Note: the PDK is modified. The flow below ran on IHP SG13G2 with a modified .lib file, in which the cells' delays, pin capacitances and power were randomly rescaled. The results are therefore not those of the original IHP SG13G2. The other PDK files (.lef, .gds, wire RC) are unchanged.

File: src/rtl/sdram_port_arbiter.sv
// sdram_port_arbiter: two-port (video/CPU) arbiter in front of a single-outstanding SDRAM controller; define ARB_STARVE_EN to enable CPU anti-starvation
module sdram_port_arbiter #(
  parameter int ADDR_W = 24,
  parameter int STARVE_MAX = 4
) (
  input  logic              clk,
  input  logic              reset_n_i,
  input  logic              vid_req_i,
  input  logic              vid_we_i,
  input  logic [ADDR_W-1:0] vid_addr_i,
  input  logic [31:0]       vid_wdata_i,
  input  logic [3:0]        vid_wmask_i,
  output logic              vid_ack_o,
  output logic [31:0]       vid_rdata_o,
  input  logic              cpu_req_i,
  input  logic              cpu_we_i,
  input  logic [ADDR_W-1:0] cpu_addr_i,
  input  logic [31:0]       cpu_wdata_i,
  input  logic [3:0]        cpu_wmask_i,
  output logic              cpu_ack_o,
  output logic [31:0]       cpu_rdata_o,
  output logic              mem_req_o,
  output logic              mem_we_o,
  output logic [ADDR_W-1:0] mem_addr_o,
  output logic [31:0]       mem_wdata_o,
  output logic [3:0]        mem_wmask_o,
  input  logic              mem_ready_i,
  input  logic              mem_rvalid_i,
  input  logic [31:0]       mem_rdata_i,
  output logic              busy_o
);
  typedef enum logic [1:0] {IDLE, ISSUE, WAIT_RD, DONE} state_t;
  state_t state, state_nx;
  logic grant;
  logic pick_cpu;
  logic arb;
  logic req_we;
  logic [ADDR_W-1:0] req_addr;
  logic [31:0] req_wdata;
  logic [3:0] req_wmask;
  logic [31:0] vid_rdata, cpu_rdata;

  if (STARVE_MAX < 1) begin : g_bad_starve_max
    $error("STARVE_MAX must be at least 1");
  end

  assign arb = (state == IDLE) && (vid_req_i || cpu_req_i);

`ifdef ARB_STARVE_EN
  localparam int CW = $clog2(STARVE_MAX + 1);
  logic [CW-1:0] starve_cnt;
  assign pick_cpu = cpu_req_i && (!vid_req_i || starve_cnt == CW'(STARVE_MAX));
  // count video grants that bypass a waiting CPU; a CPU grant starts over
  always_ff @(posedge clk)
    if (!reset_n_i) starve_cnt <= '0;
    else if (arb) starve_cnt <= pick_cpu ? '0 : (cpu_req_i && starve_cnt != CW'(STARVE_MAX)) ? starve_cnt + CW'(1) : starve_cnt;
`else
  assign pick_cpu = cpu_req_i && !vid_req_i;
`endif

  // state register
  always_ff @(posedge clk) state <= !reset_n_i ? IDLE : state_nx;

  // next state: one transaction at a time, reads wait for the return beat
  always_comb begin
    state_nx = state;
    case (state)
      IDLE:    state_nx = (vid_req_i || cpu_req_i) ? ISSUE : IDLE;
      ISSUE:   state_nx = mem_ready_i ? (req_we ? DONE : WAIT_RD) : ISSUE;
      WAIT_RD: state_nx = mem_rvalid_i ? DONE : WAIT_RD;
      default: state_nx = IDLE;
    endcase
  end

  // latch the winner's command so later requester changes cannot disturb it
  always_ff @(posedge clk)
    if (!reset_n_i) begin
      grant     <= 1'b0;
      req_we    <= 1'b0;
      req_addr  <= '0;
      req_wdata <= '0;
      req_wmask <= '0;
    end else if (arb) begin
      grant     <= pick_cpu;
      req_we    <= pick_cpu ? cpu_we_i : vid_we_i;
      req_addr  <= pick_cpu ? cpu_addr_i : vid_addr_i;
      req_wdata <= pick_cpu ? cpu_wdata_i : vid_wdata_i;
      req_wmask <= pick_cpu ? cpu_wmask_i : vid_wmask_i;
    end

  // read return lands only in the granted port's register, only while waiting for it
  always_ff @(posedge clk)
    if (!reset_n_i) begin
      vid_rdata <= '0;
      cpu_rdata <= '0;
    end else if (state == WAIT_RD && mem_rvalid_i) begin
      if (grant) cpu_rdata <= mem_rdata_i;
      else vid_rdata <= mem_rdata_i;
    end

  assign mem_req_o   = state == ISSUE;
  assign mem_we_o    = req_we;
  assign mem_addr_o  = req_addr;
  assign mem_wdata_o = req_wdata;
  assign mem_wmask_o = req_wmask;
  assign vid_ack_o   = (state == DONE) && !grant;
  assign cpu_ack_o   = (state == DONE) && grant;
  assign vid_rdata_o = vid_rdata;
  assign cpu_rdata_o = cpu_rdata;
  assign busy_o      = state != IDLE;
endmodule

File: config.mk
export PLATFORM = ihp-sg13g2
export DESIGN_NAME = sdram_port_arbiter
export DESIGN_NICKNAME = d
export VERILOG_FILES = /design/src/rtl/sdram_port_arbiter.sv
export SDC_FILE = /design/constraint.sdc
export NUM_CORES = 1
export LEC_CHECK = 0
export ABC_CLOCK_PERIOD_IN_PS = 1390
export BUFFER_PORTS_ARGS = -buffer_cell sg13g2_buf_2
export CAP_MARGIN = 10
export CORE_MARGIN = 20
export CORE_UTILIZATION = 53
export CTS_CLUSTER_DIAMETER = 100
export DETAILED_ROUTE_END_ITERATION = 8
export HOLD_SLACK_MARGIN = 0.15
export LIB_FILES = /design/modified/sg13g2_stdcell_typ_1p20V_25C.lib
export PLACE_DENSITY = 0.94
export SLEW_MARGIN = 20
export SYNTH_ARGS = -nofsm -noshare
export SYNTH_HDL_FRONTEND = slang
export SYNTH_SLANG_ARGS = --single-unit
File: constraint.sdc
create_clock -name clk -period 1.39 [get_ports clk]
set_clock_uncertainty 0.05 [all_clocks]
set_input_delay 0.139 -clock clk [delete_from_list [all_inputs] [get_ports clk]]
set_output_delay 0.139 -clock clk [all_outputs]
set_load 0.03 [all_outputs]
File: ihp-sg13g2_excerpts/config.mk
# From ihp-sg13g2/config.mk (excerpt)
# The design's config.mk overrides what is set with ?=.
export DONT_USE_CELLS += \
sg13g2_lgcp_1 \
sg13g2_sighold \
sg13g2_slgcp_1 \
sg13g2_dfrbp_2
export CORE_MARGIN ?= 17.5
export PLACE_DENSITY ?= 0.65
export MIN_ROUTING_LAYER    ?= Metal2
export MAX_ROUTING_LAYER    ?= Metal5
File: ihp-sg13g2_excerpts/tech.lef
# From ihp-sg13g2/lef/sg13g2_tech.lef (excerpt)
LAYER Metal1
  TYPE ROUTING ;
  DIRECTION HORIZONTAL ;
  PITCH 0.42 ;
  WIDTH 0.16 ;
END Metal1
LAYER Metal2
  TYPE ROUTING ;
  DIRECTION VERTICAL ;
  PITCH 0.48 ;
  WIDTH 0.20 ;
END Metal2
LAYER Metal3
  TYPE ROUTING ;
  DIRECTION HORIZONTAL ;
  PITCH 0.42 ;
  WIDTH 0.20 ;
END Metal3
LAYER Metal4
  TYPE ROUTING ;
  DIRECTION VERTICAL ;
  PITCH 0.48 ;
  WIDTH 0.20 ;
END Metal4
LAYER Metal5
  TYPE ROUTING ;
  DIRECTION HORIZONTAL ;
  PITCH 0.42 ;
  WIDTH 0.20 ;
END Metal5
# From ihp-sg13g2/lef/sg13g2_stdcell.lef (excerpt)
SITE CoreSite
  CLASS CORE ;
  SIZE 0.48 BY 3.78 ;
END CoreSite
File: ihp-sg13g2_excerpts/setRC.tcl
# From ihp-sg13g2/setRC.tcl (excerpt)
# kohm/um and pF/um, for estimates until the routed wires are extracted.
set_layer_rc -layer Metal2 -resistance 2.53519E-03 -capacitance 1.69121E-04
set_layer_rc -layer Metal3 -resistance 1.54329E-03 -capacitance 1.82832E-04
set_layer_rc -layer Metal4 -resistance 6.31424E-04 -capacitance 1.66454E-04
set_layer_rc -layer Metal5 -resistance 6.84051E-04 -capacitance 8.57431E-05
set_wire_rc -signal -resistance 2.07259E-03 -capacitance 1.73072E-04
set_wire_rc -clock -resistance 2.48603E-03 -capacitance 1.44812E-04
File: ihp-sg13g2_excerpts/modified/cells.lib
/* modified .lib (not the original values) */
/* An excerpt, not the whole library; the values are the modified ones that the flow read. Cells:
   for some kinds of gate, the type with the most instances after synthesis of the first run. It
   also covers part of the worst setup path after synthesis of the first run. Some of that path's
   arcs have their delay table, with only the index points near the path's slews and loads. The
   other tables are samples, cut to their first index points. Everything else is left out. */
/* /design/modified/sg13g2_stdcell_typ_1p20V_25C.lib (modified) */
library (sg13g2_stdcell_typ_1p20V_25C) {
  delay_model : table_lookup;
  capacitive_load_unit (1,pf);
  leakage_power_unit : "1pW";
  time_unit : "1ns";
  voltage_unit : "1V";
  input_threshold_pct_fall : 50;
  input_threshold_pct_rise : 50;
  nom_voltage : 1.2;
  output_threshold_pct_fall : 50;
  output_threshold_pct_rise : 50;
  slew_lower_threshold_pct_fall : 20;
  slew_lower_threshold_pct_rise : 20;
  slew_upper_threshold_pct_fall : 80;
  slew_upper_threshold_pct_rise : 80;
  power_lut_template (POWER_7x7ds1) {
    variable_1 : input_transition_time;
    variable_2 : total_output_net_capacitance;
  }
  lu_table_template (TIMING_DELAY_7x7ds1) {
    variable_1 : input_net_transition;
    variable_2 : total_output_net_capacitance;
  }
  power_lut_template (passive_POWER_7x1ds1) {
    variable_1 : input_transition_time;
  }
  cell (sg13g2_a21oi_1) {
    area : 9.072;
    cell_leakage_power : 114.477;
    pin (Y) {
      direction : "output";
      function : "!((A1*A2)+B1)";
      timing () {
        related_pin : "A1";
        timing_sense : negative_unate;
        timing_type : combinational;
        cell_rise (TIMING_DELAY_7x7ds1) {
          index_1 ("0.0186, 0.0966");
          index_2 ("0.001, 0.0234, 0.039");
          values ( \
            "0.0300225, 0.11437, 0.171991", \
            "0.0464946, 0.135144, 0.193036" \
          );
        }
      }
      internal_power () {
        related_pin : "B1";
        rise_power (POWER_7x7ds1) {
          index_1 ("0.0186, 0.0966");
          index_2 ("0.001, 0.0234");
          values ( \
            "0.00385836, 0.00462819", \
            "0.0037561, 0.00420002" \
          );
        }
      }
    }
    pin (A1) {
      direction : "input";
      capacitance : 0.00301392;
      rise_capacitance : 0.00298592;
      fall_capacitance : 0.00304192;
    }
    pin (A2) {
      direction : "input";
      capacitance : 0.00304949;
      rise_capacitance : 0.00309582;
      fall_capacitance : 0.00300316;
    }
    pin (B1) {
      direction : "input";
      capacitance : 0.00287829;
      rise_capacitance : 0.0029488;
      fall_capacitance : 0.00280779;
    }
  }
  cell (sg13g2_and3_1) {
    area : 12.7008;
    cell_leakage_power : 196.527;
    pin (X) {
      direction : "output";
      function : "(A*B*C)";
      timing () {
        related_pin : "A";
        timing_sense : positive_unate;
        timing_type : combinational;
        cell_rise (TIMING_DELAY_7x7ds1) {
          index_1 ("0.0186, 0.0966, 0.174");
          index_2 ("0.001, 0.0234, 0.039");
          values ( \
            "0.0800114, 0.147302, 0.186429", \
            "0.108313, 0.176058, 0.215441", \
            "0.128916, 0.198027, 0.23743" \
          );
        }
      }
    }
    pin (A) {
      direction : "input";
      capacitance : 0.00223143;
      rise_capacitance : 0.00222517;
      fall_capacitance : 0.00223769;
    }
    pin (B) {
      direction : "input";
      capacitance : 0.00221268;
      rise_capacitance : 0.00224975;
      fall_capacitance : 0.00217562;
    }
    pin (C) {
      direction : "input";
      capacitance : 0.00221978;
      rise_capacitance : 0.00226742;
      fall_capacitance : 0.00217215;
    }
  }
  cell (sg13g2_buf_2) {
    area : 9.072;
    cell_leakage_power : 181.545;
    pin (X) {
      direction : "output";
      function : "A";
    }
    pin (A) {
      direction : "input";
      capacitance : 0.00230495;
      rise_capacitance : 0.00234344;
      fall_capacitance : 0.00226646;
    }
  }
  cell (sg13g2_buf_8) {
    area : 23.5872;
    pin (X) {
      direction : "output";
      function : "A";
      timing () {
        related_pin : "A";
        timing_sense : positive_unate;
        timing_type : combinational;
        cell_fall (TIMING_DELAY_7x7ds1) {
          index_1 ("0.0186, 0.0966");
          index_2 ("0.001, 0.1872");
          values ( \
            "0.0693449, 0.141442", \
            "0.110218, 0.183646" \
          );
        }
      }
    }
    pin (A) {
      direction : "input";
      capacitance : 0.00753789;
      rise_capacitance : 0.00766379;
      fall_capacitance : 0.00741199;
    }
  }
  cell (sg13g2_dfrbpq_1) {
    area : 48.9888;
    cell_leakage_power : 903.613;
    pin (Q) {
      direction : "output";
      function : "IQ";
      timing () {
        related_pin : "CLK";
        timing_sense : non_unate;
        timing_type : rising_edge;
        cell_rise (TIMING_DELAY_7x7ds1) {
          index_1 ("0.0186, 0.0966");
          index_2 ("0.001, 0.0234, 0.039");
          values ( \
            "0.167254, 0.237065, 0.283413", \
            "0.207455, 0.277881, 0.324353" \
          );
        }
      }
    }
    pin (CLK) {
      direction : "input";
      capacitance : 0.00299125;
      rise_capacitance : 0.0032069;
      fall_capacitance : 0.00273967;
      internal_power () {
        rise_power (passive_POWER_7x1ds1) {
          index_1 ("0.0186, 0.0966");
          values ( \
            "0.0204366, 0.0197219" \
          );
        }
      }
    }
    pin (D) {
      direction : "input";
      capacitance : 0.00153319;
      rise_capacitance : 0.00152229;
      fall_capacitance : 0.0015441;
    }
    pin (RESET_B) {
      direction : "input";
      capacitance : 0.00549359;
      rise_capacitance : 0.00550432;
      fall_capacitance : 0.00548465;
    }
    ff (IQ,IQN) {
      clear : "RESET_B'";
      clocked_on : "CLK";
      next_state : "D";
    }
  }
  cell (sg13g2_inv_1) {
    area : 5.4432;
    cell_leakage_power : 98.285;
    pin (Y) {
      direction : "output";
      function : "!(A)";
      timing () {
        related_pin : "A";
        timing_sense : negative_unate;
        timing_type : combinational;
        cell_rise (TIMING_DELAY_7x7ds1) {
          index_1 ("0.0186, 0.0966");
          index_2 ("0.001, 0.0234");
          values ( \
            "0.0137783, 0.0568809", \
            "0.0266884, 0.0853439" \
          );
        }
      }
    }
    pin (A) {
      direction : "input";
      capacitance : 0.00212191;
      rise_capacitance : 0.00216021;
      fall_capacitance : 0.00208363;
    }
  }
  cell (sg13g2_mux2_1) {
    area : 18.144;
    cell_leakage_power : 440.947;
    pin (X) {
      direction : "output";
      function : "(!S*A0)+(S*A1)";
      timing () {
        related_pin : "A0";
        timing_sense : positive_unate;
        timing_type : combinational;
        cell_rise (TIMING_DELAY_7x7ds1) {
          index_1 ("0.0186, 0.0966, 0.174");
          index_2 ("0.001, 0.0234");
          values ( \
            "0.0521009, 0.0986729", \
            "0.0755211, 0.122313", \
            "0.0914583, 0.138839" \
          );
        }
      }
    }
    pin (A0) {
      direction : "input";
      capacitance : 0.00244688;
      rise_capacitance : 0.00248425;
      fall_capacitance : 0.00240951;
    }
    pin (A1) {
      direction : "input";
      capacitance : 0.00253846;
      rise_capacitance : 0.00257567;
      fall_capacitance : 0.00250124;
    }
    pin (S) {
      direction : "input";
      capacitance : 0.00444427;
      rise_capacitance : 0.004485;
      fall_capacitance : 0.00440355;
    }
  }
  cell (sg13g2_nand2_1) {
    area : 7.2576;
    cell_leakage_power : 135.68;
    pin (Y) {
      direction : "output";
      function : "!(A*B)";
    }
    pin (A) {
      direction : "input";
      capacitance : 0.00323224;
      rise_capacitance : 0.00327896;
      fall_capacitance : 0.00318553;
    }
    pin (B) {
      direction : "input";
      capacitance : 0.00333549;
      rise_capacitance : 0.00346755;
      fall_capacitance : 0.00320342;
    }
  }
  cell (sg13g2_nand3b_1) {
    area : 12.7008;
    pin (Y) {
      direction : "output";
      function : "!(!A_N*B*C)";
      timing () {
        related_pin : "C";
        timing_sense : negative_unate;
        timing_type : combinational;
        cell_fall (TIMING_DELAY_7x7ds1) {
          index_1 ("0.0186, 0.0966");
          index_2 ("0.001, 0.0234");
          values ( \
            "0.045176, 0.147233", \
            "0.0639163, 0.170213" \
          );
        }
      }
    }
    pin (A_N) {
      direction : "input";
      capacitance : 0.00248927;
      rise_capacitance : 0.00252282;
      fall_capacitance : 0.0024557;
    }
    pin (B) {
      direction : "input";
      capacitance : 0.00332986;
      rise_capacitance : 0.00344824;
      fall_capacitance : 0.00321147;
    }
    pin (C) {
      direction : "input";
      capacitance : 0.00334862;
      rise_capacitance : 0.00348449;
      fall_capacitance : 0.00321275;
    }
  }
  cell (sg13g2_nor2_1) {
    area : 7.2576;
    cell_leakage_power : 88.7281;
    pin (Y) {
      direction : "output";
      function : "!(A+B)";
      timing () {
        related_pin : "A";
        timing_sense : negative_unate;
        timing_type : combinational;
        cell_rise (TIMING_DELAY_7x7ds1) {
          index_1 ("0.0186, 0.0966, 0.174");
          index_2 ("0.001, 0.0234, 0.039");
          values ( \
            "0.0289441, 0.119313, 0.18126", \
            "0.0452713, 0.140788, 0.202943", \
            "0.0541429, 0.159525, 0.222474" \
          );
        }
      }
    }
    pin (A) {
      direction : "input";
      capacitance : 0.0026758;
      rise_capacitance : 0.00265072;
      fall_capacitance : 0.00270088;
    }
    pin (B) {
      direction : "input";
      capacitance : 0.00256877;
      rise_capacitance : 0.00263364;
      fall_capacitance : 0.0025039;
    }
  }
  cell (sg13g2_o21ai_1) {
    area : 9.072;
    cell_leakage_power : 115.242;
    pin (Y) {
      direction : "output";
      function : "!((A1+A2)*B1)";
      timing () {
        related_pin : "A1";
        timing_sense : negative_unate;
        timing_type : combinational;
        cell_rise (TIMING_DELAY_7x7ds1) {
          index_1 ("0.0186, 0.0966");
          index_2 ("0.001, 0.0234, 0.039");
          values ( \
            "0.0481259, 0.161011, 0.238308", \
            "0.0686508, 0.184343, 0.261844" \
          );
        }
      }
      internal_power () {
        related_pin : "B1";
        rise_power (POWER_7x7ds1) {
          index_1 ("0.0186, 0.0966, 0.174");
          index_2 ("0.001, 0.0234, 0.039");
          values ( \
            "0.00341776, 0.00445419, 0.0044388", \
            "0.00310824, 0.00397786, 0.00405651", \
            "0.00340748, 0.00368593, 0.00396111" \
          );
        }
      }
    }
    pin (A1) {
      direction : "input";
      capacitance : 0.00256238;
      rise_capacitance : 0.00263278;
      fall_capacitance : 0.00249198;
    }
    pin (A2) {
      direction : "input";
      capacitance : 0.00253886;
      rise_capacitance : 0.00268093;
      fall_capacitance : 0.00239678;
    }
    pin (B1) {
      direction : "input";
      capacitance : 0.00243932;
      rise_capacitance : 0.00250771;
      fall_capacitance : 0.00237093;
    }
  }
  cell (sg13g2_or2_2) {
    area : 10.8864;
    cell_leakage_power : 311.02;
    pin (X) {
      direction : "output";
      function : "(A+B)";
      timing () {
        related_pin : "B";
        timing_sense : positive_unate;
        timing_type : combinational;
        cell_fall (TIMING_DELAY_7x7ds1) {
          index_1 ("0.0186, 0.0966");
          index_2 ("0.001, 0.0468, 0.078");
          values ( \
            "0.140499, 0.237123, 0.283285", \
            "0.182728, 0.279653, 0.326196" \
          );
        }
      }
    }
    pin (A) {
      direction : "input";
      capacitance : 0.00196487;
      rise_capacitance : 0.0019555;
      fall_capacitance : 0.00197426;
    }
    pin (B) {
      direction : "input";
      capacitance : 0.0018269;
      rise_capacitance : 0.00186882;
      fall_capacitance : 0.00178498;
    }
  }
  cell (sg13g2_tiehi) {
    area : 7.2576;
    cell_leakage_power : 76.0666;
    pin (L_HI) {
      direction : "output";
      function : "1";
    }
  }
}
The following results are with the modified .lib, not the original.
## Word level (Yosys, flattened, before mapping)

Index checks and enable logic that the tools add are counted.

| word-level totals | value |
|---|---|
| flip-flop bits (word level) | 128 |
| word-level logic and storage cells | 33 |
| input port bits | 160 |

| cells by class | value |
|---|---|
| reduce and logical (&&, ||, !) cells | 12 |
| bitwise operators | 1 |
| eq/ne operators | 3 |
| muxes and demuxes | 9 |

Operators by type and width:

| operator | number |
|---|---|
| 32-bit two-way mux | 1 |
| 24-bit two-way mux | 1 |
| 2-bit case mux with 3 select lines | 1 |
| 1-bit logical AND | 5 |
| 2-bit equality test (second input constant) | 2 |
| 1-bit two-way mux | 4 |
| 4-bit two-way mux | 1 |
| 2-bit AND reduction | 2 |
| 2-bit by 1-bit equality test with 1-bit output (second input constant) | 1 |
| 1-bit logical NOT | 2 |
| 2-bit logical NOT | 1 |
| 2-bit two-way mux | 1 |
| 2-bit nonzero test | 1 |
| 1-bit logical OR | 1 |
| 1-bit NOT | 1 |

## Depth between registers and ports, before layout

Gate-level depths: netlist of the first run.

| depth | value |
|---|---|
| word-level depth | 3 |
| gate-level depth with buffers | 8 |
| gate-level depth less buffers | 5 |

## Least setup slack after synthesis of the first run

OpenSTA, ideal clock, no wires.

| path | value |
|---|---|
| path type | register -> register |
| start point | register state[1] |
| end point | register vid_rdata[0] (netlist: vid_rdata_o[0]) |
| stages on the path, launching flop included | 7 |
| setup slack | 0.451 ns |
| buffers on the path | 3 |
| required time | 1.209 ns |
| arrival time | 0.758 ns |
| cell sequence | dfrbpq_1 > buf_8 > nand3b_1 > or2_2 > buf_16 > buf_8 > o21ai_1 |

| between the ends | value |
|---|---|
| cells in the longest elaborated chain, start to end | 3 |

Ends and longest elaborated chain:

| what | line | RTL |
|---|---|---|
| start: declaration | 33 | `state_t state, state_nx;` |
| start signal: assignment | 62 | `always_ff @(posedge clk) state <= !reset_n_i ? IDLE : state_nx;` |
| 2-bit equality test | 96 | `end else if (state == WAIT_RD && mem_rvalid_i) begin` |
| 1-bit logical AND | 96 |  |
| 2-bit AND reduction (no source line) | n/a |  |
| end signal: assignment | 98 | `else vid_rdata <= mem_rdata_i;` |
| end: declaration | 41 | `logic [31:0] vid_rdata, cpu_rdata;` |

Every way passes these cells.
A chain may end at the register's enable or synchronous reset.

## Worst setup path after layout of the first run

| path | value |
|---|---|
| start point | input port vid_req_i |
| end point | register req_wdata[25] (netlist: mem_wdata_o[25]) |

| between the ends | value |
|---|---|
| cells in the longest elaborated chain, start to end | 3 |

Ends and longest elaborated chain:

| what | line | RTL |
|---|---|---|
| start: declaration | 8 | `input logic vid_req_i,` |
| 1-bit logical NOT | 58 | `assign pick_cpu = cpu_req_i && !vid_req_i;` |
| 1-bit logical AND | 58 |  |
| 32-bit two-way mux | 87 | `req_wdata <= pick_cpu ? cpu_wdata_i : vid_wdata_i;` |
| end signal: assignment | 87 |  |
| end: declaration | 39 | `logic [31:0] req_wdata;` |

Parallel ways exist; a longest one is shown, timed or not.

## Use of the excerpt's cells after synthesis of the first run

Cells by type:

| cell | number | area (sq um) |
|---|---|---|
| dfrbpq_1 | 128 | 6,270.6 |
| o21ai_1 | 126 | 1,143.1 |
| a21oi_1 | 121 | 1,097.7 |
| nand2_1 | 93 | 675.0 |
| buf_2 | 22 | 199.6 |
| buf_8 | 14 | 330.2 |
| nor2_1 | 6 | 43.5 |
| inv_1 | 2 | 10.9 |
| mux2_1 | 1 | 18.1 |
| and3_1 | 1 | 12.7 |
| nand3b_1 | 1 | 12.7 |
| or2_2 | 1 | 10.9 |
| tiehi | 1 | 7.3 |
| types not in the excerpt (8) | 100 | 938.0 |
| all cells | 617 | 10,770.2 |

## Slew, load and delay along the worst setup path after synthesis of the first run

OpenSTA, ideal clock, no wires.

| launch | value |
|---|---|
| path type | register -> register |
| launch clock arrival | 0.0000 ns |

Arcs:

| cell | arc | transitions | input slew (ns) | fanout | load (pF) | arc delay (ns) | arrival at the output (ns) |
|---|---|---|---|---|---|---|---|
| dfrbpq_1 | CLK to Q | rise to rise | 0.0000 | 1 | 0.0077 | 0.1784 | 0.1784 |
| buf_8 | A to X | rise to rise | 0.0457 | 6 | 0.0163 | 0.0826 | 0.2609 |
| nand3b_1 | C to Y | rise to fall | 0.0253 | 2 | 0.0050 | 0.0652 | 0.3262 |
| or2_2 | B to X | fall to fall | 0.0522 | 1 | 0.0148 | 0.1877 | 0.5139 |
| buf_16 | A to X | fall to fall | 0.0624 | 10 | 0.0573 | 0.1035 | 0.6174 |
| buf_8 | A to X | fall to fall | 0.0308 | 10 | 0.0306 | 0.0872 | 0.7046 |
| o21ai_1 | A1 to Y | fall to rise | 0.0301 | 1 | 0.0015 | 0.0538 | 0.7584 |

| at the end point | value |
|---|---|
| arrival time | 0.7584 ns |
| required time | 1.2092 ns |
| setup slack | 0.4508 ns |

The following results are with the modified .lib, not the original.
==> impl_metrics.tcl, run 1 <==
set metrics [dict create \
    status "complete, but fails checks" \
    violations "max-fanout violations" \
    hold_viol 0 \
    gp_congestion 0.604 \
    via_per_inst 6.83 \
    syn-cell-area_sq_mm 0.0108 \
    setup_violations 0 \
    worstPathRequired_ps 1590 \
    die_y_um 183 \
    htreeDepth 5 \
    ys_top_cells_by_area "dfrbpq_1 58%, o21ai_1 11%, a21oi_1 10%, nand2_1 6.3%, nand3_1 5.6%" \
    utilization_pct 94.9 \
    wl_metal4_um 12100 \
    drt_iter0_markers 1340 \
    path_clk_slew_ps 30 \
    hp-start "vid_rdata_o[28]" \
    drive_above_1_share_pct 27.8 \
    hold_end "vid_rdata_o[28]" \
    grt_pass1_vias 8123 \
    hold_class "reg -> reg" \
    ys_seq_area_share_pct 58.2 \
    power_density_mw_per_mm2 930 \
    grtUsageTotal_pct 20.0 \
    yosysMostFrequentCell "dfrbpq_1" \
    cts_buffer_depth 3 \
    synth_top_area_share_pct 58.2 \
    rsz0062_at_grt "yes" \
    numCtsBuffers 49 \
    drcViolationCount 0 \
    finalMaxSlewViolations 0 \
    drv_cap 0 \
    fanout_violations 1 \
    yosys-top-cells-count "128 x dfrbpq_1, 126 x o21ai_1, 121 x a21oi_1" \
    crit_path_end_kind "register" \
    max_slew_margin_pct 88.5 \
    crit_arrival_ps 1580 \
    io_pins 289 \
    clock_sinks 128 \
    final.min_clock_period_ps 1380 \
    ant_nets 0 \
    cts_tree "built" \
    peakVddDrop_uv 24100 \
    hpwl_um 24600 \
    routed_wl_um 53700 \
    synth_area_per_cell_sq_um 17.5 \
    regToRegEndpoint "mem_addr_o[19]" \
    tap_cells 0 \
    finalCritPeriodShare_pct 99.2 \
    grt_pass1_wl_um 71200 \
    yosysWarnings 1 \
    core_sq_mm 0.0199 \
    clk_latency_ps 380 \
    placementRows 37 \
    fin_tns_setup_ps 0 \
    cts_setup_buffers 0 \
    wl_per_cell_um 41.3 \
    antenna_cells 0 \
    first_pass_iters 5 \
    p_leak_nw 371 \
    wl_metal3_um 16700 \
    io_buffers 288 \
    syn_inst 617 \
    num_vias 8873 \
    yosysUniqueCellTypes 21 \
    yosysTopAreaCell "dfrbpq_1" \
    whs_path_depth 2 \
    synth_seq_cells 128 \
    grt_max_degree 17 \
    overflow 0 \
    reg2reg_slack_ps 50 \
    critical_path_class "in -> reg" \
    synth_ff_type "dfrbpq_1" \
    chipWidth_um 183 \
    die_area_sq_mm 0.0333 \
    r2r_start "state[0]" \
    nets 1462 \
    initial_core_util_pct 54.2 \
    wl_metal2_um 24800 \
    cp_max_fo 8 \
    max_freq_ghz 0.725 \
    antenna_found_initial 0 \
    reg2reg_depth 8 \
    syn_to_final_growth_pct 75.0 \
    critPathLaunchType "primary input" \
    cts-root-buf "buf_8" \
    tightest_slew_ps 288 \
]
## critical path: stages
cell	delay, ps
buf_2	80
nor2_1	30
dlygate4sd3_1	450
nand2b_2	160
buf_8	140
a21oi_1	70
dlygate4sd3_1	450
a21oi_1	70
## logic make-up after synthesis
| logic type | share of synthesized area, % |
|---|---|
| flops | 58.2 |
| simple gates | 13.2 |
| other cells | 0.0674 |
| compound gates | 20.9 |
| mux | 0.168 |
| buf+inv | 7.40 |
## cells in the final DEF, fill, tap and decap left out
cell type      synthesis  final
and3_1                 1      1
nand3b_1               1      1
nor2_1                 6      4
o21ai_1              126    126
nand2b_2               0      1
nand3_1               66     66
buf_8                 14     42
a22oi_1                1      1
buf_16                 1     16
dfrbpq_1             128    126
mux2_1                 1      1
buf_2                 22    297
a21oi_1              121    121
inv_1                  2      2
nand2_1               93     93
nand2b_1               2      1
nor2_2                 0      2
dlygate4sd3_1          0    178
buf_1                 19     84
nor2b_1                5      5
tiehi                  1    128
or2_2                  1      1
dfrbpq_2               0      2
and2_1                 1      1
## where the power goes
group	internal [mW]	switching (mW)
logic	0.938	1.04
clock network	3.99	1.59
registers	9.84	0.128
## what timing repair did
item                                    CTS  global route
resized for setup                         0             8
hold endpoints to repair                128             0
hold buffers                            178             0
endpoints found under the setup margin    0             4
## stage by stage
stage	setup WS (ps)	instance area [sq um]	total power [mW]	hold slack, ps	std cells
finish	10.6	18800	17.5	240	1300
global route	-1.87	18800	17.7	233	1300
CTS	45.3	18800	17.0	154	1300
detailed placement	196	14400	11.4	217	1073
global placement	282	14400	11.3	214	1072
floorplan	451	11700	10.8	169	744
## registers in the layout, indices dropped and copies added, names as in the netlist
| signal | count |
|---|---|
| mem_we_o | 1 |
| state | 2 |
| vid_rdata_o | 32 |
| mem_addr_o | 24 |
| cpu_rdata_o | 32 |
| mem_wdata_o | 32 |
| mem_wmask_o | 4 |
| grant | 1 |
## layout make-up
class / instances / area [sq um]
multi-input cells: 425 / 3710
clock buffers: 49 / 1500
flip-flops and latches: 128 / 6270
fillers: 356 / 1020
tie cells: 128 / 929
repair buffers: 568 / 6420
inverters: 2 / 10.9
## per-layer routing
layer   share of wire [%]  GRT usage, %  vias to the layer above
Metal1                  -             -                     3501
Metal2                 46          55.2                     4259
Metal3                 31          20.8                     1090
Metal5               0.25             0                        -
Metal4                 22          9.58                       23
## worst max path at each step
stage	from	to	slack, ps
after floorplan	state[1]	vid_rdata_o[0]	450
after global placement	state[1]	cpu_rdata_o[14]	280
after detailed placement	state[1]	vid_rdata_o[17]	200
after CTS	state[1]	mem_addr_o[19]	50
after global routing	cpu_req_i	mem_wdata_o[25]	-2
final	vid_req_i	mem_wdata_o[25]	10
Note: power is estimated with default switching activity, not from simulation.
==> inputs of run 2 (changes only) <==
--- a/config.mk
+++ b/config.mk
@@ -15,7 +15,8 @@
 export HOLD_SLACK_MARGIN = 0.15
 export LIB_FILES = /design/modified/sg13g2_stdcell_typ_1p20V_25C.lib
 export PLACE_DENSITY = 0.94
-export SLEW_MARGIN = 20
+export REMOVE_ABC_BUFFERS = 1
+export SLEW_MARGIN = 5
 export SYNTH_ARGS = -nofsm -noshare
 export SYNTH_HDL_FRONTEND = slang
 export SYNTH_SLANG_ARGS = --single-unit
The following results are with the modified .lib, not the original.
==> impl_metrics.tcl, run 2 (same netlist as run 1, synthesis figures left out) <==
set metrics [dict create \
    multi_input_area_sq_mm 0.00370 \
    p_comb_share_pct 11.4 \
    use_metal4_pct 5.46 \
    cp_max_fo 8 \
    syn_to_final_growth_pct 76.1 \
    clk_latency_ps 390 \
    max_stage_delay_ps 290 \
    status "complete, but fails checks" \
    drv_cap 0 \
    die_y_um 183 \
    critPathLaunchType "register" \
    die_area_sq_mm 0.0333 \
    fin_cells 1301 \
    setup_violations 0 \
    swShare_pct 15.5 \
    cts_buffer_depth 3 \
    path_common_cell "a21oi_1" \
    fill_cells 283 \
    final.min_clock_period_ps 1360 \
    tap_cells 0 \
    first_pass_iters 5 \
    grt_max_degree 17 \
    placementRows 37 \
    crit_path_cell_trace "nor2_1, nand2b_1, buf_1, buf_8, a21oi_1, a21oi_1" \
    nets 1463 \
    antenna_found_initial 0 \
    grtUsageTotal_pct 20.6 \
    critical_path_class "reg -> reg" \
    initial_core_util_pct 54.2 \
    hpwl_um 25900 \
    via_per_inst 6.87 \
    core_sq_mm 0.0199 \
    chipWidth_um 183 \
    routed_wl_um 52700 \
    crit_arrival_ps 1560 \
    num_vias 8937 \
    crit_path_end_kind "register" \
    fanout_violations 1 \
    post-place-ws_ps 213 \
    cts_tree "built" \
    antenna_cells 0 \
    hold_class "in -> reg" \
    drive_above_1_share_pct 28.4 \
    finalMaxSlewViolations 0 \
    clock_sinks 128 \
    max_slew_margin_pct 81.8 \
    violations "max-fanout violations" \
    hold_viol 0 \
    wl_per_cell_um 40.5 \
    gp_congestion 0.650 \
    overflow 0 \
    io_buffers 288 \
    drt_iter0_markers 1256 \
    power_switching_mw 2.72 \
    final_common_cell "buf_2" \
    drcViolationCount 0 \
    p_leak_nw 379 \
    grt_pass1_vias 8535 \
    top_usage_layer "Metal2" \
    tightest_slew_ps 456 \
    rsz0062_at_grt "no" \
    grt_pass1_wl_um 74400 \
    crit_slowest_cell "nand2b_1" \
    numCtsBuffers 49 \
    finalCritPeriodShare_pct 98.1 \
    p_int_mw 14.8 \
    htreeDepth 5 \
    global_route.usage.metal3_pct 29.9 \
    peakVddDrop_uv 27100 \
    worstPathRequired_ps 1590 \
    place_inst 1076 \
    metal2_usage_pct 50.1 \
    layout_common_cells "302 x buf_2, 176 x dlygate4sd3_1, 128 x dfrbpq_1, 128 x tiehi, 126 x o21ai_1" \
    io_pins 289 \
    path_clk_slew_ps 30 \
    ant_nets 0 \
    cts-root-buf "buf_8" \
    seqPwrFrac_pct 57.0 \
    power_density_mw_per_mm2 923 \
    max_freq_ghz 0.733 \
    p_clk_share_pct 31.6 \
    regArea_sq_mm 0.00627 \
    fin_ws_ps 25.8 \
]
run 2: changes by cell type in the layout (fill, tap and decap cells not counted), sizes merged:
cell,delta
dlygate4sd3,-2
buf,+3
run 2: layout make-up:
cell class                 instances  share of cell area (%)
tie                              128                    4.90
timing repair buffer             569                    34.6
inverter                           2                  0.0574
sequential                       128                    33.1
clock buffer                      49                    7.93
multi-input combinational        425                    19.5
run 2: critical path, delay by kind of cell (launching register included):
family                 cells  cell delay (ps)
buffers and inverters      2              360
AND/OR/NAND/NOR            2              420
AO/OA/AOI/OAI              2              150
flip-flops                 1              250
run 2: power by group through the flow:
| stage | clock, mW | sequential (mW) | combinational (mW) |
|---|---|---|---|
| finish | 5.53 | 9.98 | 2.00 |
| global route | 5.64 | 9.99 | 2.06 |
| CTS | 5.37 | 9.94 | 1.78 |
| detailed placement | 0 | 10.0 | 1.42 |
| global placement | 0 | 10.0 | 1.38 |
| floorplan | 0 | 10.2 | 0.475 |
run 2: path summary, 6_finish.rpt:
kind / depth (start not counted) / to / start / slack, ps
worst max-delay path: 6 / mem_wmask_o[0] / state[0] / 30
worst min-delay path: 5 / mem_wdata_o[16] / vid_req_i / 190
worst max register to register: 6 / mem_wmask_o[0] / state[0] / 30
worst min register to register: 2 / vid_rdata_o[3] / vid_rdata_o[3] / 240
run 2: timing repair:
action | CTS | global route
hold endpoints to repair | 127 | 0
hold buffers | 176 | 0
gates resized for setup | 0 | 4
endpoints found under the setup margin | 0 | 7
setup buffers | 0 | 0
run 2: routing by layer:
layer,wire [um],share of wire [%]
Metal5,397,0.75
Metal4,7850,15
Metal2,22600,43
Metal3,21900,41
run 2: through the flow:
stage	instance area, sq um	setup TNS (ps)	utilization (%)	hold WS, ps	power [mW]
after global placement	14600	0	73.4	214	11.4
after floorplan	10900	-4870	-	160	10.7
after CTS	19000	0	95.4	156	17.1
final	19000	0	95.4	189	17.5
after detailed placement	14600	0	73.4	217	11.4
after global routing	19000	0	95.4	180	17.7
==> inputs of run 3 (changes only) <==
--- a/config.mk
+++ b/config.mk
@@ -9,12 +9,13 @@
 export BUFFER_PORTS_ARGS = -buffer_cell sg13g2_buf_2
 export CAP_MARGIN = 10
 export CORE_MARGIN = 20
-export CORE_UTILIZATION = 53
+export CORE_UTILIZATION = 54
+export CTS_BUF_LIST = sg13g2_buf_4
 export CTS_CLUSTER_DIAMETER = 100
 export DETAILED_ROUTE_END_ITERATION = 8
 export HOLD_SLACK_MARGIN = 0.15
 export LIB_FILES = /design/modified/sg13g2_stdcell_typ_1p20V_25C.lib
-export PLACE_DENSITY = 0.94
+export PLACE_DENSITY = 0.95
 export REMOVE_ABC_BUFFERS = 1
 export SLEW_MARGIN = 5
 export SYNTH_ARGS = -nofsm -noshare
The following results are with the modified .lib, not the original.
==> impl_metrics.tcl, run 3 (same netlist as run 1, synthesis figures left out) <==
set metrics [dict create \
    hold_viol 0 \
    reg2reg_depth 6 \
    critical_path_class "reg -> reg" \
    cp_max_fo 6 \
    via_per_inst 7.37 \
    grt_pass1_vias 8765 \
    max_freq_ghz 0.691 \
    clock_sinks 128 \
    cts-root-buf "buf_4" \
    critPathTopFamily "buffers and inverters" \
    final_common_cell "buf_2" \
    placementRows 36 \
    violations "max-fanout violations, negative setup slack" \
    max_slew_margin_pct 88.0 \
    drv_cap 0 \
    hold_end "mem_wdata_o[22]" \
    power_density_mw_per_mm2 804 \
    finalCritPeriodShare_pct 104 \
    drive_above_1_share_pct 27.4 \
    path_clk_slew_ps 50 \
    gp_congestion 0.642 \
    overflow 0 \
    die_area_sq_mm 0.0328 \
    hp-start "cpu_req_i" \
    hpwl_um 25600 \
    p_leak_nw 343 \
    cts_tree "built" \
    final.min_clock_period_ps 1450 \
    first_pass_iters 5 \
    drt_iter0_markers 1791 \
    antenna_cells 0 \
    worstPathRequired_ps 1640 \
    htreeDepth 5 \
    power_mw 14.9 \
    grtUsageTotal_pct 20.9 \
    fin_cells 1341 \
    tightest_slew_ps 300 \
    place_inst 1078 \
    rsz0062_at_grt "yes" \
    fin_ws_ps -57.8 \
    num_vias 9881 \
    whs_path_depth 5 \
    status "complete, but fails checks" \
    peakVddDrop_uv 13600 \
    chipWidth_um 181 \
    antenna_found_initial 0 \
    crit_path_end_kind "register" \
    numCtsBuffers 49 \
    io_pins 289 \
    crit_arrival_ps 1690 \
    setup_violations 13 \
    fin_tns_setup_ps -292 \
    grt_max_degree 17 \
    tap_cells 0 \
    initial_core_util_pct 56.3 \
    layout_common_cells "309 x buf_2, 202 x dlygate4sd3_1, 128 x tiehi" \
    r2r_start "state[1]" \
    cts_buffer_depth 3 \
    routed_wl_um 61300 \
    grt_pass1_wl_um 74600 \
    reg2reg_slack_ps -60 \
    core_sq_mm 0.0191 \
    crit_slowest_cell "dlygate4sd3_1" \
    max_stage_delay_ps 440 \
    finalMaxSlewViolations 0 \
    hold_class "in -> reg" \
    nets 1503 \
    syn_to_final_growth_pct 72.1 \
    fanout_violations 1 \
    io_buffers 288 \
    path_common_cell "nand3_1" \
    wl_per_cell_um 45.7 \
    die_y_um 181 \
    ant_nets 0 \
    critPathLaunchType "register" \
    regToRegEndpoint "cpu_rdata_o[17]" \
    drcViolationCount 0 \
    clk_latency_ps 430 \
    crit_path_cell_trace "nor2b_1, nand3_1, buf_1, nand3_1, o21ai_1, dlygate4sd3_1" \
    path_buf_inv 2 \
]
==> run 3: worst max path at each step <==
stage | from | endpoint | slack, ps | depth (start not counted)
final | state[1] | cpu_rdata_o[17] | -60 | 6
after global routing | state[0] | mem_wdata_o[1] | -80 | 7
after CTS | state[1] | vid_rdata_o[2] | 20 | 6
after detailed placement | state[1] | vid_rdata_o[25] | 180 | 7
after global placement | cpu_req_i | mem_wdata_o[16] | 260 | 6
after floorplan | state[1] | cpu_rdata_o[0] | -140 | 3
==> run 3: metal layers <==
layer | global-route usage [%] | part of all wire, % | wire length (um) | vias up
Metal1 | - | - | - | 3577
Metal2 | 49.2 | 36 | 22200 | 4530
Metal3 | 31.0 | 39 | 23700 | 1587
Metal4 | 5.94 | 23 | 14300 | 187
Metal5 | 0.0743 | 1.8 | 1100 | -
==> run 3: worst register-to-register path, delay by kind of cell (launching register included) <==
family | cells | stage delay [ps]
simple gates | 3 | 360
buf+inv | 2 | 610
compound gates | 1 | 60
flops | 1 | 240
==> run 3: timing repair <==
action | CTS | global route
hold endpoints to repair | 128 | 0
endpoints found under the setup margin | 0 | 14
setup buffers | 0 | 11
gates resized for setup | 0 | 9
hold buffers | 203 | 0
==> run 3: report_power, final <==
group	switching (mW)	total, mW	internal [mW]
logic	1.14	2.11	0.973
clock network	1.34	2.85	1.51
registers	0.148	9.94	9.80
total	2.63	14.9	12.3
==> run 3: through the flow <==
step | hold WS [ps] | instance area [sq um] | setup slack [ps] | utilization [%]
floorplan | 160 | 10900 | -138 | -
global placement | 214 | 14400 | 259 | 75.2
detailed placement | 217 | 14400 | 183 | 75.2
CTS | 164 | 18400 | 22.4 | 96.3
global route | 214 | 18500 | -83.8 | 96.9
finish | 242 | 18500 | -57.8 | 96.9
==> run 3: cell type report <==
cell class                      count  area (sq um)
Tie cell                          128           929
Timing Repair Buffer              609          6910
Inverter                            2          10.9
Clock buffer                       49           711
Fill cell                         222           602
Multi-Input combinational cell    425          3700
Sequential cell                   128          6270
